## config.mk

```make
export PLATFORM = ihp-sg13g2
export DESIGN_NAME = write_burst
export DESIGN_NICKNAME = d
export VERILOG_FILES = /design/src/rtl/write_burst.sv
export SDC_FILE = /design/constraint.sdc
export NUM_CORES = 1
export LEC_CHECK = 0
export ABC_CLOCK_PERIOD_IN_PS = 3800
export BUFFER_PORTS_ARGS = -buffer_cell sg13g2_buf_2
export CORE_ASPECT_RATIO = 1.1
export CORE_MARGIN = 25
export CORE_UTILIZATION = 63
export CTS_BUF_LIST = sg13g2_buf_16
export DETAILED_ROUTE_END_ITERATION = 10
export PLACE_DENSITY = 0.95
export SYNTH_ARGS = -nofsm -noshare
export SYNTH_HDL_FRONTEND = slang
export SYNTH_SLANG_ARGS = --single-unit
```

## constraint.sdc

```tcl
create_clock -name clk_in -period 3.8 [get_ports clk_in]
set_input_delay 0.57 -clock clk_in [delete_from_list [all_inputs] [get_ports clk_in]]
set_output_delay 0.57 -clock clk_in [all_outputs]
set_load 0.05 [all_outputs]
```

## src/rtl/write_burst.sv

```systemverilog
// write_burst: SRAM burst writer driving a slow SRAM clock in three phases.
// Ports: clk_in/reset_in, start/abort/mode/a/len/d in, SRAM pins, status out.
module write_burst #(
  parameter int AW    = 9,
  parameter int DW    = 8,
  parameter int LW    = 9,
  parameter int DELAY = 4
) (
  input  logic          clk_in,
  input  logic          reset_in,
  input  logic          start_in,
  input  logic          abort_in,
  input  logic [1:0]    mode_in,
  input  logic [AW-1:0] a_in,
  input  logic [LW-1:0] len_in,
  input  logic [DW-1:0] d_in,
  output logic          clk_out,
  output logic          cen_out,
  output logic          wen_out,
  output logic [AW-1:0] a_out,
  output logic [DW-1:0] d_out,
  output logic          writing,
  output logic          done_out,
  output logic [LW-1:0] count_out
);

  typedef enum logic [2:0] {
    IDLE,
    SETUP,
    CLK_HI,
    CLK_LO,
    DONE
  } state_t;

  localparam logic [7:0] TMAX = 8'(DELAY - 1);

  state_t        state_q, state_d;
  logic [7:0]    tmr_q, tmr_d;
  logic [LW-1:0] cnt_q, cnt_d;
  logic [LW-1:0] len_q, len_d;
  logic [DW-1:0] seed_q, seed_d;
  logic [1:0]    mode_q, mode_d;
  logic [AW-1:0] addr_q, addr_d;
  logic [DW-1:0] data_q, data_d;
  logic          abt_q, abt_d;
  logic          clk_q, cen_q, wen_q, wr_q, done_q;
  logic          act_d;
  logic [AW-1:0] addr_nx;

  function automatic logic [DW-1:0] pattern(
    input logic [1:0]    mode,
    input logic [DW-1:0] seed,
    input logic [LW-1:0] idx,
    input logic [AW-1:0] addr
  );
    logic [DW-1:0] r;
    unique case (mode)
      2'd0:    r = seed;
      2'd1:    r = seed + DW'(idx);
      2'd2:    r = DW'(addr);
      default: r = idx[0] ? ~seed : seed;
    endcase
    return r;
  endfunction

  assign addr_nx = addr_q + AW'(1);

  always_comb begin
    state_d = state_q;
    tmr_d   = tmr_q;
    cnt_d   = cnt_q;
    len_d   = len_q;
    seed_d  = seed_q;
    mode_d  = mode_q;
    addr_d  = addr_q;
    data_d  = data_q;
    abt_d   = abt_q;
    unique case (state_q)
      IDLE: begin
        if (start_in) begin
          len_d  = len_in;
          seed_d = d_in;
          mode_d = mode_in;
          cnt_d  = '0;
          abt_d  = 1'b0;
          if (len_in != '0) begin
            state_d = SETUP;
            tmr_d   = TMAX;
            addr_d  = a_in;
            data_d  = pattern(mode_in, d_in, '0, a_in);
          end else begin
            state_d = DONE;
          end
        end
      end
      SETUP: begin
        if (abort_in) begin
          state_d = DONE;
        end else if (tmr_q == 8'd0) begin
          state_d = CLK_HI;
          tmr_d   = TMAX;
        end else begin
          tmr_d = tmr_q - 8'd1;
        end
      end
      CLK_HI: begin
        // An abort here is remembered so the high pulse is never cut short.
        if (abort_in) abt_d = 1'b1;
        if (tmr_q == 8'd0) begin
          cnt_d   = cnt_q + LW'(1);
          tmr_d   = TMAX;
          state_d = (abt_q || abort_in) ? DONE : CLK_LO;
        end else begin
          tmr_d = tmr_q - 8'd1;
        end
      end
      CLK_LO: begin
        if (abort_in) begin
          state_d = DONE;
        end else if (tmr_q == 8'd0) begin
          if (cnt_q == len_q) begin
            state_d = DONE;
          end else begin
            // cnt_q already holds the index of the next word.
            state_d = SETUP;
            tmr_d   = TMAX;
            addr_d  = addr_nx;
            data_d  = pattern(mode_q, seed_q, cnt_q, addr_nx);
          end
        end else begin
          tmr_d = tmr_q - 8'd1;
        end
      end
      DONE: begin
        state_d = IDLE;
      end
      default: begin
        state_d = IDLE;
      end
    endcase
  end

  assign act_d = (state_d == SETUP) || (state_d == CLK_HI) ||
                 (state_d == CLK_LO);

  // Pin outputs are registered from the next state so they change
  // on the same edge as the state itself.
  always_ff @(posedge clk_in or posedge reset_in) begin
    if (reset_in) begin
      state_q <= IDLE;
      tmr_q   <= '0;
      cnt_q   <= '0;
      len_q   <= '0;
      seed_q  <= '0;
      mode_q  <= '0;
      addr_q  <= '0;
      data_q  <= '0;
      abt_q   <= 1'b0;
      clk_q   <= 1'b0;
      cen_q   <= 1'b1;
      wen_q   <= 1'b1;
      wr_q    <= 1'b0;
      done_q  <= 1'b0;
    end else begin
      state_q <= state_d;
      tmr_q   <= tmr_d;
      cnt_q   <= cnt_d;
      len_q   <= len_d;
      seed_q  <= seed_d;
      mode_q  <= mode_d;
      addr_q  <= addr_d;
      data_q  <= data_d;
      abt_q   <= abt_d;
      clk_q   <= (state_d == CLK_HI);
      cen_q   <= ~act_d;
      wen_q   <= ~act_d;
      wr_q    <= act_d;
      done_q  <= (state_d == DONE);
    end
  end

  assign clk_out   = clk_q;
  assign cen_out   = cen_q;
  assign wen_out   = wen_q;
  assign a_out     = addr_q;
  assign d_out     = data_q;
  assign writing   = wr_q;
  assign done_out  = done_q;
  assign count_out = cnt_q;

endmodule

```

==> run summary, run 1 <==
max-cap viol count: 0
initial antenna violation count: 0
DP Area: 7620 um^2
crit path max fanout: 7
critical path endpoint category: flop
GP Congestion: 0.514
fin crit period: 1.72 ns
CTS tree: built
final setup fails: 0
Tap Cells: 0
CTS Hold Buffers Added: 0
Initial Util: 0.658
Syn Nets: 504
r2r worst-path depth: 8
DRT Pass-1 Iters: 4
fill count: 446
Hold Crit Depth: 2
VDD IR max: 0.00753 V
die height: 163 um
Post-Synthesis Cells: 472
Tightest Hold Check Type: reg2reg
Post-Route WL: 15.8 mm
Die W: 153 um
fin. max-slew vios: 0
Routed Antenna Nets: 0
sequential share of the synthesized area: 0.399
synthesized area: 7370 um^2
warnings from Yosys: 1
Port-buffer cells: 62
WS Path Type: reg2reg
num rows: 29
Pleak: 247 nW
RSZ-0062 raised after global routing: no
Post-CTS Resized: 0
pins over their fanout limit: 1
WP data required: 3.88 ns
DR DRC count: 0
Setup TNS Final: 0 ns
layout net count: 577
dpl cells: 526
Die ar.: 25000 um^2
share of cells above drive strength 1: 0.172
CTS Buf Count: 17
result of the run: finished with violations
final hold vios: 0
Peak Freq: 581 MHz
vias per cell: 7.05
Clock Tree Root: buf_16
htree depth: 4
Setup Skew: 0.00432 ns
pre-CTS setup slack: 1.91 ns
Tcrit/Tclk final: 0.453
GRT Overall Usage: 0.0878
Inserted Diodes: 0
Ports: 63
HPWL after detailed placement: 12.0 mm
clock slew at reported path FFs: 0.02 ns
Overflow after GRT: 0
Rel. slew slack: 0.849
library cells used by synthesis: 36
Avg Cell Area, Syn: 15.6 um^2
postcts setup bufs: 0
Startpoint Class: flop
number of DRC markers in iteration 0: 334
failing checks: max-fanout violations
area grow syn2layout: 14.1%
Yosys reg bits: 60
PD cells: 373 nW/um^2
final instance area: 8410 um^2
core area: 11200 um^2
actual slew at the worst max-slew pin: 0.379 ns
clk buf depth: 2
fin cells: 547
drt wl/cell: 28.8 um
vias in the first global route: 3616
Final WS setup: 2.08 ns
Clk Latency, worst-skew pair: 0.21 ns
Worst EP arrival: 1.80 ns
Sink Count: 60
first-pass GRT wire length: 24.6 mm
largest net degree at the start of global routing: 17
total number of vias: 3857
[kinds of logic (layout without fill, tap and decap cells)]
group                  after synthesis  count (layout)  share of synthesized area
XOR/XNOR                            30              30                     0.0591
multiplexers                        28              28                     0.0689
flip-flops                          60              60                      0.399
AND/OR/NAND/NOR                    164             164                      0.212
AO/OA/AOI/OAI                      119             119                      0.162
buffers and inverters               71             146                     0.0989
[cell usage after synthesis]
cell type  instances  area, um^2
mux2_1            28         508
nor2b_2            1        12.7
nor4_2             4        87.1
buf_8             13         307
nand3b_1           4        50.8
and4_1             5        72.6
a21oi_2            1        14.5
and3_2             1        12.7
or2_1              9        81.6
buf_1             21         152
buf_2              9        81.6
o21ai_1           65         590
or3_1              1        12.7
or4_1              3        43.5
nor2_1            27         196
buf_4              4        58.1
nand3_1           11        99.8
nor2b_1            6        54.4
nand4_1            8        87.1
a21o_1             6        76.2
or3_2              1        14.5
dfrbpq_1          60        2940
and2_1            14         127
and3_1             5        63.5
nand2_1           34         247
a21oi_1           21         191
nor3_2             2        32.7
nor2_2             5        54.4
xnor2_1           11         160
nor4_1             4        43.5
xor2_1            19         276
a221oi_1          11         160
a22oi_1           15         163
nand2b_1          10        90.7
nor3_1             9        81.6
inv_1             24         131
[layout make-up]
cell class | count | area [um^2] | share of cell area
Multi-Input combinational cell | 341 | 3700 | 0.440
Sequential cell | 60 | 2940 | 0.349
Timing Repair Buffer | 101 | 846 | 0.101
Clock inverter | 4 | 21.8 | 0.00259
Clock buffer | 17 | 771 | 0.0917
Inverter | 24 | 131 | 0.0155
[registers in the layout (all words and copies together), names as in the netlist, 2 cells and up]
signal     flops
mode_q         2
len_q          9
tmr_q          8
state_q        2
seed_q         8
count_out      9
d_out          8
a_out          9
[layer usage]
metal / track usage / part of all wire / routed length (um) / vias up
Metal4: 0.0115 / 0.094 / 1480 / 0
Metal2: 0.246 / 0.53 / 8330 / 1779
Metal1: - / - / - / 1832
Metal3: 0.113 / 0.38 / 5960 / 246
Metal5: 0 / 0 / 0 / -
[layout by cell type, fill, tap and decap left out, types with 6 or more instances in the layout]
cell type  netlist  routed
buf_16           0      17
buf_1           21      39
o21ai_1         65      65
and2_1          14      14
xnor2_1         11      11
a22oi_1         15      15
or2_1            9       9
nor2b_1          6       6
nor3_1           9       9
nand2b_1        10      10
nand4_1          8       8
a221oi_1        11      11
mux2_1          28      28
inv_1           24      28
buf_2            9      62
dfrbpq_1        60      60
a21oi_1         21      21
a21o_1           6       6
nand2_1         34      34
nor2_1          27      27
xor2_1          19      19
nand3_1         11      11
[power breakdown]
part	switching, mW	total, mW	internal [mW]
clock	0.236	0.883	0.647
combinational	0.589	0.947	0.358
sequential	0.156	1.31	1.15
[worst max-delay path, stage by stage (launching register included)]
cell and delay, ns:
dfrbpq_1 0.22, buf_1 0.15, nand3b_1 0.32, nor4_1 0.20, nand4_1 0.20, nand4_1 0.18, buf_1 0.18, o21ai_1 0.10
o21ai_1 0.05
[path summary, 6_finish.rpt]
kind	end	from	slack, ns
worst max-delay path	tmr_q[4]$_DFFE_PP0P_	done_out$_DFF_PP0_	2.08
worst min-delay path	d_out[2]$_DFFE_PP0P_	d_out[2]$_DFFE_PP0P_	0.28
worst max register to register	tmr_q[4]$_DFFE_PP0P_	done_out$_DFF_PP0_	2.08
worst min register to register	d_out[2]$_DFFE_PP0P_	d_out[2]$_DFFE_PP0P_	0.28
max in group asynchronous	d_out[7]$_DFFE_PP0P_	reset_in	2.16
min in group asynchronous	tmr_q[1]$_DFFE_PP0P_	reset_in	0.70
[per-stage QoR]
stage / util / total power [mW] / hold WS [ns]
after floorplan: - / 2.05 / 0.260
after global placement: 0.680 / 2.20 / 0.272
after detailed placement: 0.680 / 2.24 / 0.275
after CTS: 0.751 / 3.14 / 0.282
after global routing: 0.751 / 3.28 / 0.304
final: 0.751 / 3.14 / 0.284
Note: power is estimated with default switching activity, not from simulation.
==> inputs of run 2 (changes only) <==
==> config.mk (replaced) <==
export PLATFORM = ihp-sg13g2
export DESIGN_NAME = write_burst
export DESIGN_NICKNAME = d
export VERILOG_FILES = /design/src/rtl/write_burst.sv
export SDC_FILE = /design/constraint.sdc
export NUM_CORES = 1
export LEC_CHECK = 0
export ABC_CLOCK_PERIOD_IN_PS = 1400
export BUFFER_PORTS_ARGS = -buffer_cell sg13g2_buf_2
export CORE_ASPECT_RATIO = 1.1
export CORE_MARGIN = 25
export CORE_UTILIZATION = 53
export CTS_BUF_LIST = sg13g2_buf_16
export DETAILED_ROUTE_END_ITERATION = 10
export PLACE_DENSITY = 0.87
export SYNTH_ARGS = -nofsm -noshare
export SYNTH_HDL_FRONTEND = slang
export SYNTH_SLANG_ARGS = --single-unit
==> constraint.sdc (replaced) <==
create_clock -name clk_in -period 1.4 [get_ports clk_in]
set_input_delay 0.21 -clock clk_in [delete_from_list [all_inputs] [get_ports clk_in]]
set_output_delay 0.21 -clock clk_in [all_outputs]
set_load 0.05 [all_outputs]
==> run 2 against run 1 <==
The flow still finishes with violations (max-fanout violations). Sequential cell count stayed put. Clock power rose to 2.7 times the previous value. Global-route usage decreased by 1.1 points. Clock skew barely moved. Setup slack got worse by 2.0 ns. Non-clock buffer count grew 41. Sequential share of layout area fell by 1.4 points. Final cell count increased by 7.5%. First-iteration DRC count is 43% lower. Highest routed layer unchanged.
==> run summary, run 2 (same netlist as run 1, synthesis figures left out) <==
Logic pwr share: 0.321 (+0.019)
Pleak: 368 nW (+49%)
critical path endpoint category: flop
RSZ-0062 raised after global routing: yes
Port-buffer cells: 62 (unchanged)
layout net count: 618 (+7.1%)
Routed Antenna Nets: 0 (unchanged)
max-cap viol count: 0 (unchanged)
WHS: 0.177 ns (-0.107 ns)
total number of vias: 3928 (+1.8%)
Rel. slew slack: 0.908 (+0.0596)
most frequent cells in the layout: buf_2 (77), o21ai_1 (65), buf_1 (64), dfrbpq_1 (55), nand2_1 (34)
fin cells: 588 (+7.5%)
number of DRC markers in iteration 0: 192 (-43%)
Ports: 63 (unchanged)
dpl cells: 557 (+5.9%)
Setup TNS Final: 0 ns (unchanged)
GP Congestion: 0.504 (-1.9%)
Hold Crit Depth: 3 (+1)
crit-path cells: or4_1 -> nor3_2 -> nor2_2 -> nor3_2 -> buf_1 -> buf_2 -> a21oi_1 -> a21oi_1
grt Metal4 use: 0 (-0.0115)
Startpoint Class: flop
Inserted Diodes: 0 (unchanged)
die height: 174 um (+6.3%)
r2r worst-path depth: 8 (unchanged)
pins over their fanout limit: 1 (unchanged)
GR peak layer: Metal2
Post-Route WL: 16.1 mm (+1.8%)
Die W: 162 um (+6.1%)
Tap Cells: 0 (unchanged)
area grow syn2layout: 19.1%
Worst EP arrival: 1.45 ns (-0.35 ns)
Int Pwr: 5.97 mW (+180%)
DRT Pass-1 Iters: 4 (unchanged)
r2r startpoint: tmr_q[3]$_DFFE_PP0P_
fin crit period: 1.37 ns (-0.356 ns)
Max stage delay on crit path: 0.27 ns (-0.05 ns)
Sink Count: 60 (unchanged)
WP depth: 8 (unchanged)
clock slew at reported path FFs: 0.02 ns (about the same)
Hold Startpoint: d_in[2]
core area: 13500 um^2 (+21%)
Sw Ratio: 0.312 (-0.000657)
CTS Hold Buffers Added: 0 (unchanged)
Clock Tree Root: buf_16
htree depth: 4 (unchanged)
vias in the first global route: 3741 (+3.5%)
CTS tree: built
Peak Freq: 732 MHz (+26%)
final setup fails: 0 (unchanged)
CTS Buf Count: 17 (unchanged)
Tcrit/Tclk final: 0.976 (+0.522)
HPWL after detailed placement: 12.8 mm (+6.1%)
Overflow after GRT: 0 (unchanged)
failing checks: max-fanout violations
WP data required: 1.48 ns (-2.40 ns)
Top delay family on crit path: simple AND/OR/NAND/NOR gates
commonest non-fill, non-tap cell in the layout: buf_2
vias per cell: 6.68 (-5.3%)
crit path max fanout: 4 (-3)
VDD IR max: 0.0182 V (+140%)
clk buf depth: 2 (unchanged)
Critical path buffers and inverters: 2 (unchanged)
grt Metal3 use: 0.106 (-0.00681)
DR DRC count: 0 (unchanged)
Metal2 Usage GRT: 0.213 (-0.0325)
WS Path Type: reg2reg
share of cells above drive strength 1: 0.202 (+0.0305)
Clk Latency, worst-skew pair: 0.21 ns (about the same)
GRT Overall Usage: 0.0769 (-0.0108)
first-pass GRT wire length: 24.7 mm (+0.56%)
Crit. Startpoint: tmr_q[3]$_DFFE_PP0P_
result of the run: finished with violations
fin. max-slew vios: 0 (unchanged)
Setup Skew: 0.00406 ns (-0.000262 ns)
Die ar.: 28200 um^2 (+13%)
slowest CP cell: or4_1
largest net degree at the start of global routing: 17 (unchanged)
PD cells: 989 nW/um^2 (+160%)
sequential share of power: 0.403 (-0.014)
switching power: 2.71 mW (+180%)
final hold vios: 0 (unchanged)
actual slew at the worst max-slew pin: 0.230 ns (-0.149 ns)
Tightest Hold Check Type: in2reg
Initial Util: 0.545 (-0.113)
initial antenna violation count: 0 (unchanged)
clock power share: 0.275 (-0.006)
num rows: 32 (+10%)
drt wl/cell: 27.3 um (-5.3%)
[run 2: what timing repair did]
item                                    4_1_cts  5_1_grt
pin swaps                                     1       10
setup buffers                                 1        9
endpoints found under the setup margin        1       27
gates resized for setup                       0       15
[run 2: worst register-to-register path, stage delays in order, from the launching register on]
cell	delay, ns
dfrbpq_1	0.18
or4_1	0.27
nor3_2	0.15
nor2_2	0.08
nor3_2	0.21
buf_1	0.13
buf_2	0.08
a21oi_1	0.06
a21oi_1	0.07
[run 2: worst paths after layout]
| path | to | slack, ns |
|---|---|---|
| worst max-delay path | a_out[8]$_DFFE_PP0P_ | 0.03 |
| worst min-delay path | seed_q[2]$_DFFE_PP0P_ | 0.18 |
| worst max register to register | a_out[8]$_DFFE_PP0P_ | 0.03 |
| worst min register to register | d_out[3]$_DFFE_PP0P_ | 0.29 |
| max in group asynchronous | mode_q[1]$_DFFE_PP0P_ | 0.73 |
| min in group asynchronous | d_out[7]$_DFFE_PP0P_ | 0.25 |
[run 2: power by group through the flow]
stage	registers [mW]	logic, mW	clock network (mW)
finish	3.50	2.79	2.39
detailed placement	3.51	2.69	0
CTS	3.50	2.72	2.41
global placement	3.49	2.62	0
floorplan	3.76	1.80	0
global route	3.56	3.02	2.50
[run 2: metrics by stage]
stage	cell area (um^2)	setup slack [ns]	power, mW	util
5_1_grt	8780	-0.0271	9.07	0.649
3_5_place_dp	7870	-0.0235	6.20	0.582
4_1_cts	8670	0.0264	8.63	0.641
6_report	8780	0.0342	8.68	0.649
3_3_place_gp	7870	0.0598	6.11	0.582
2_1_floorplan	7380	0.00160	5.56	-
[run 2: final cells by class]
| type | count | area, um^2 |
|---|---|---|
| Inverter | 24 | 132 |
| Timing Repair Buffer | 142 | 1190 |
| Clock inverter | 4 | 21.8 |
| Clock buffer | 17 | 771 |
| Fill cell | 636 | 4750 |
| Multi-Input combinational cell | 341 | 3720 |
| Sequential cell | 60 | 2950 |
[run 2: per-layer routing]
metal,wire (um),share of wire
Metal5,0,0
Metal2,8970,0.56
Metal3,6020,0.37
Metal4,1070,0.067
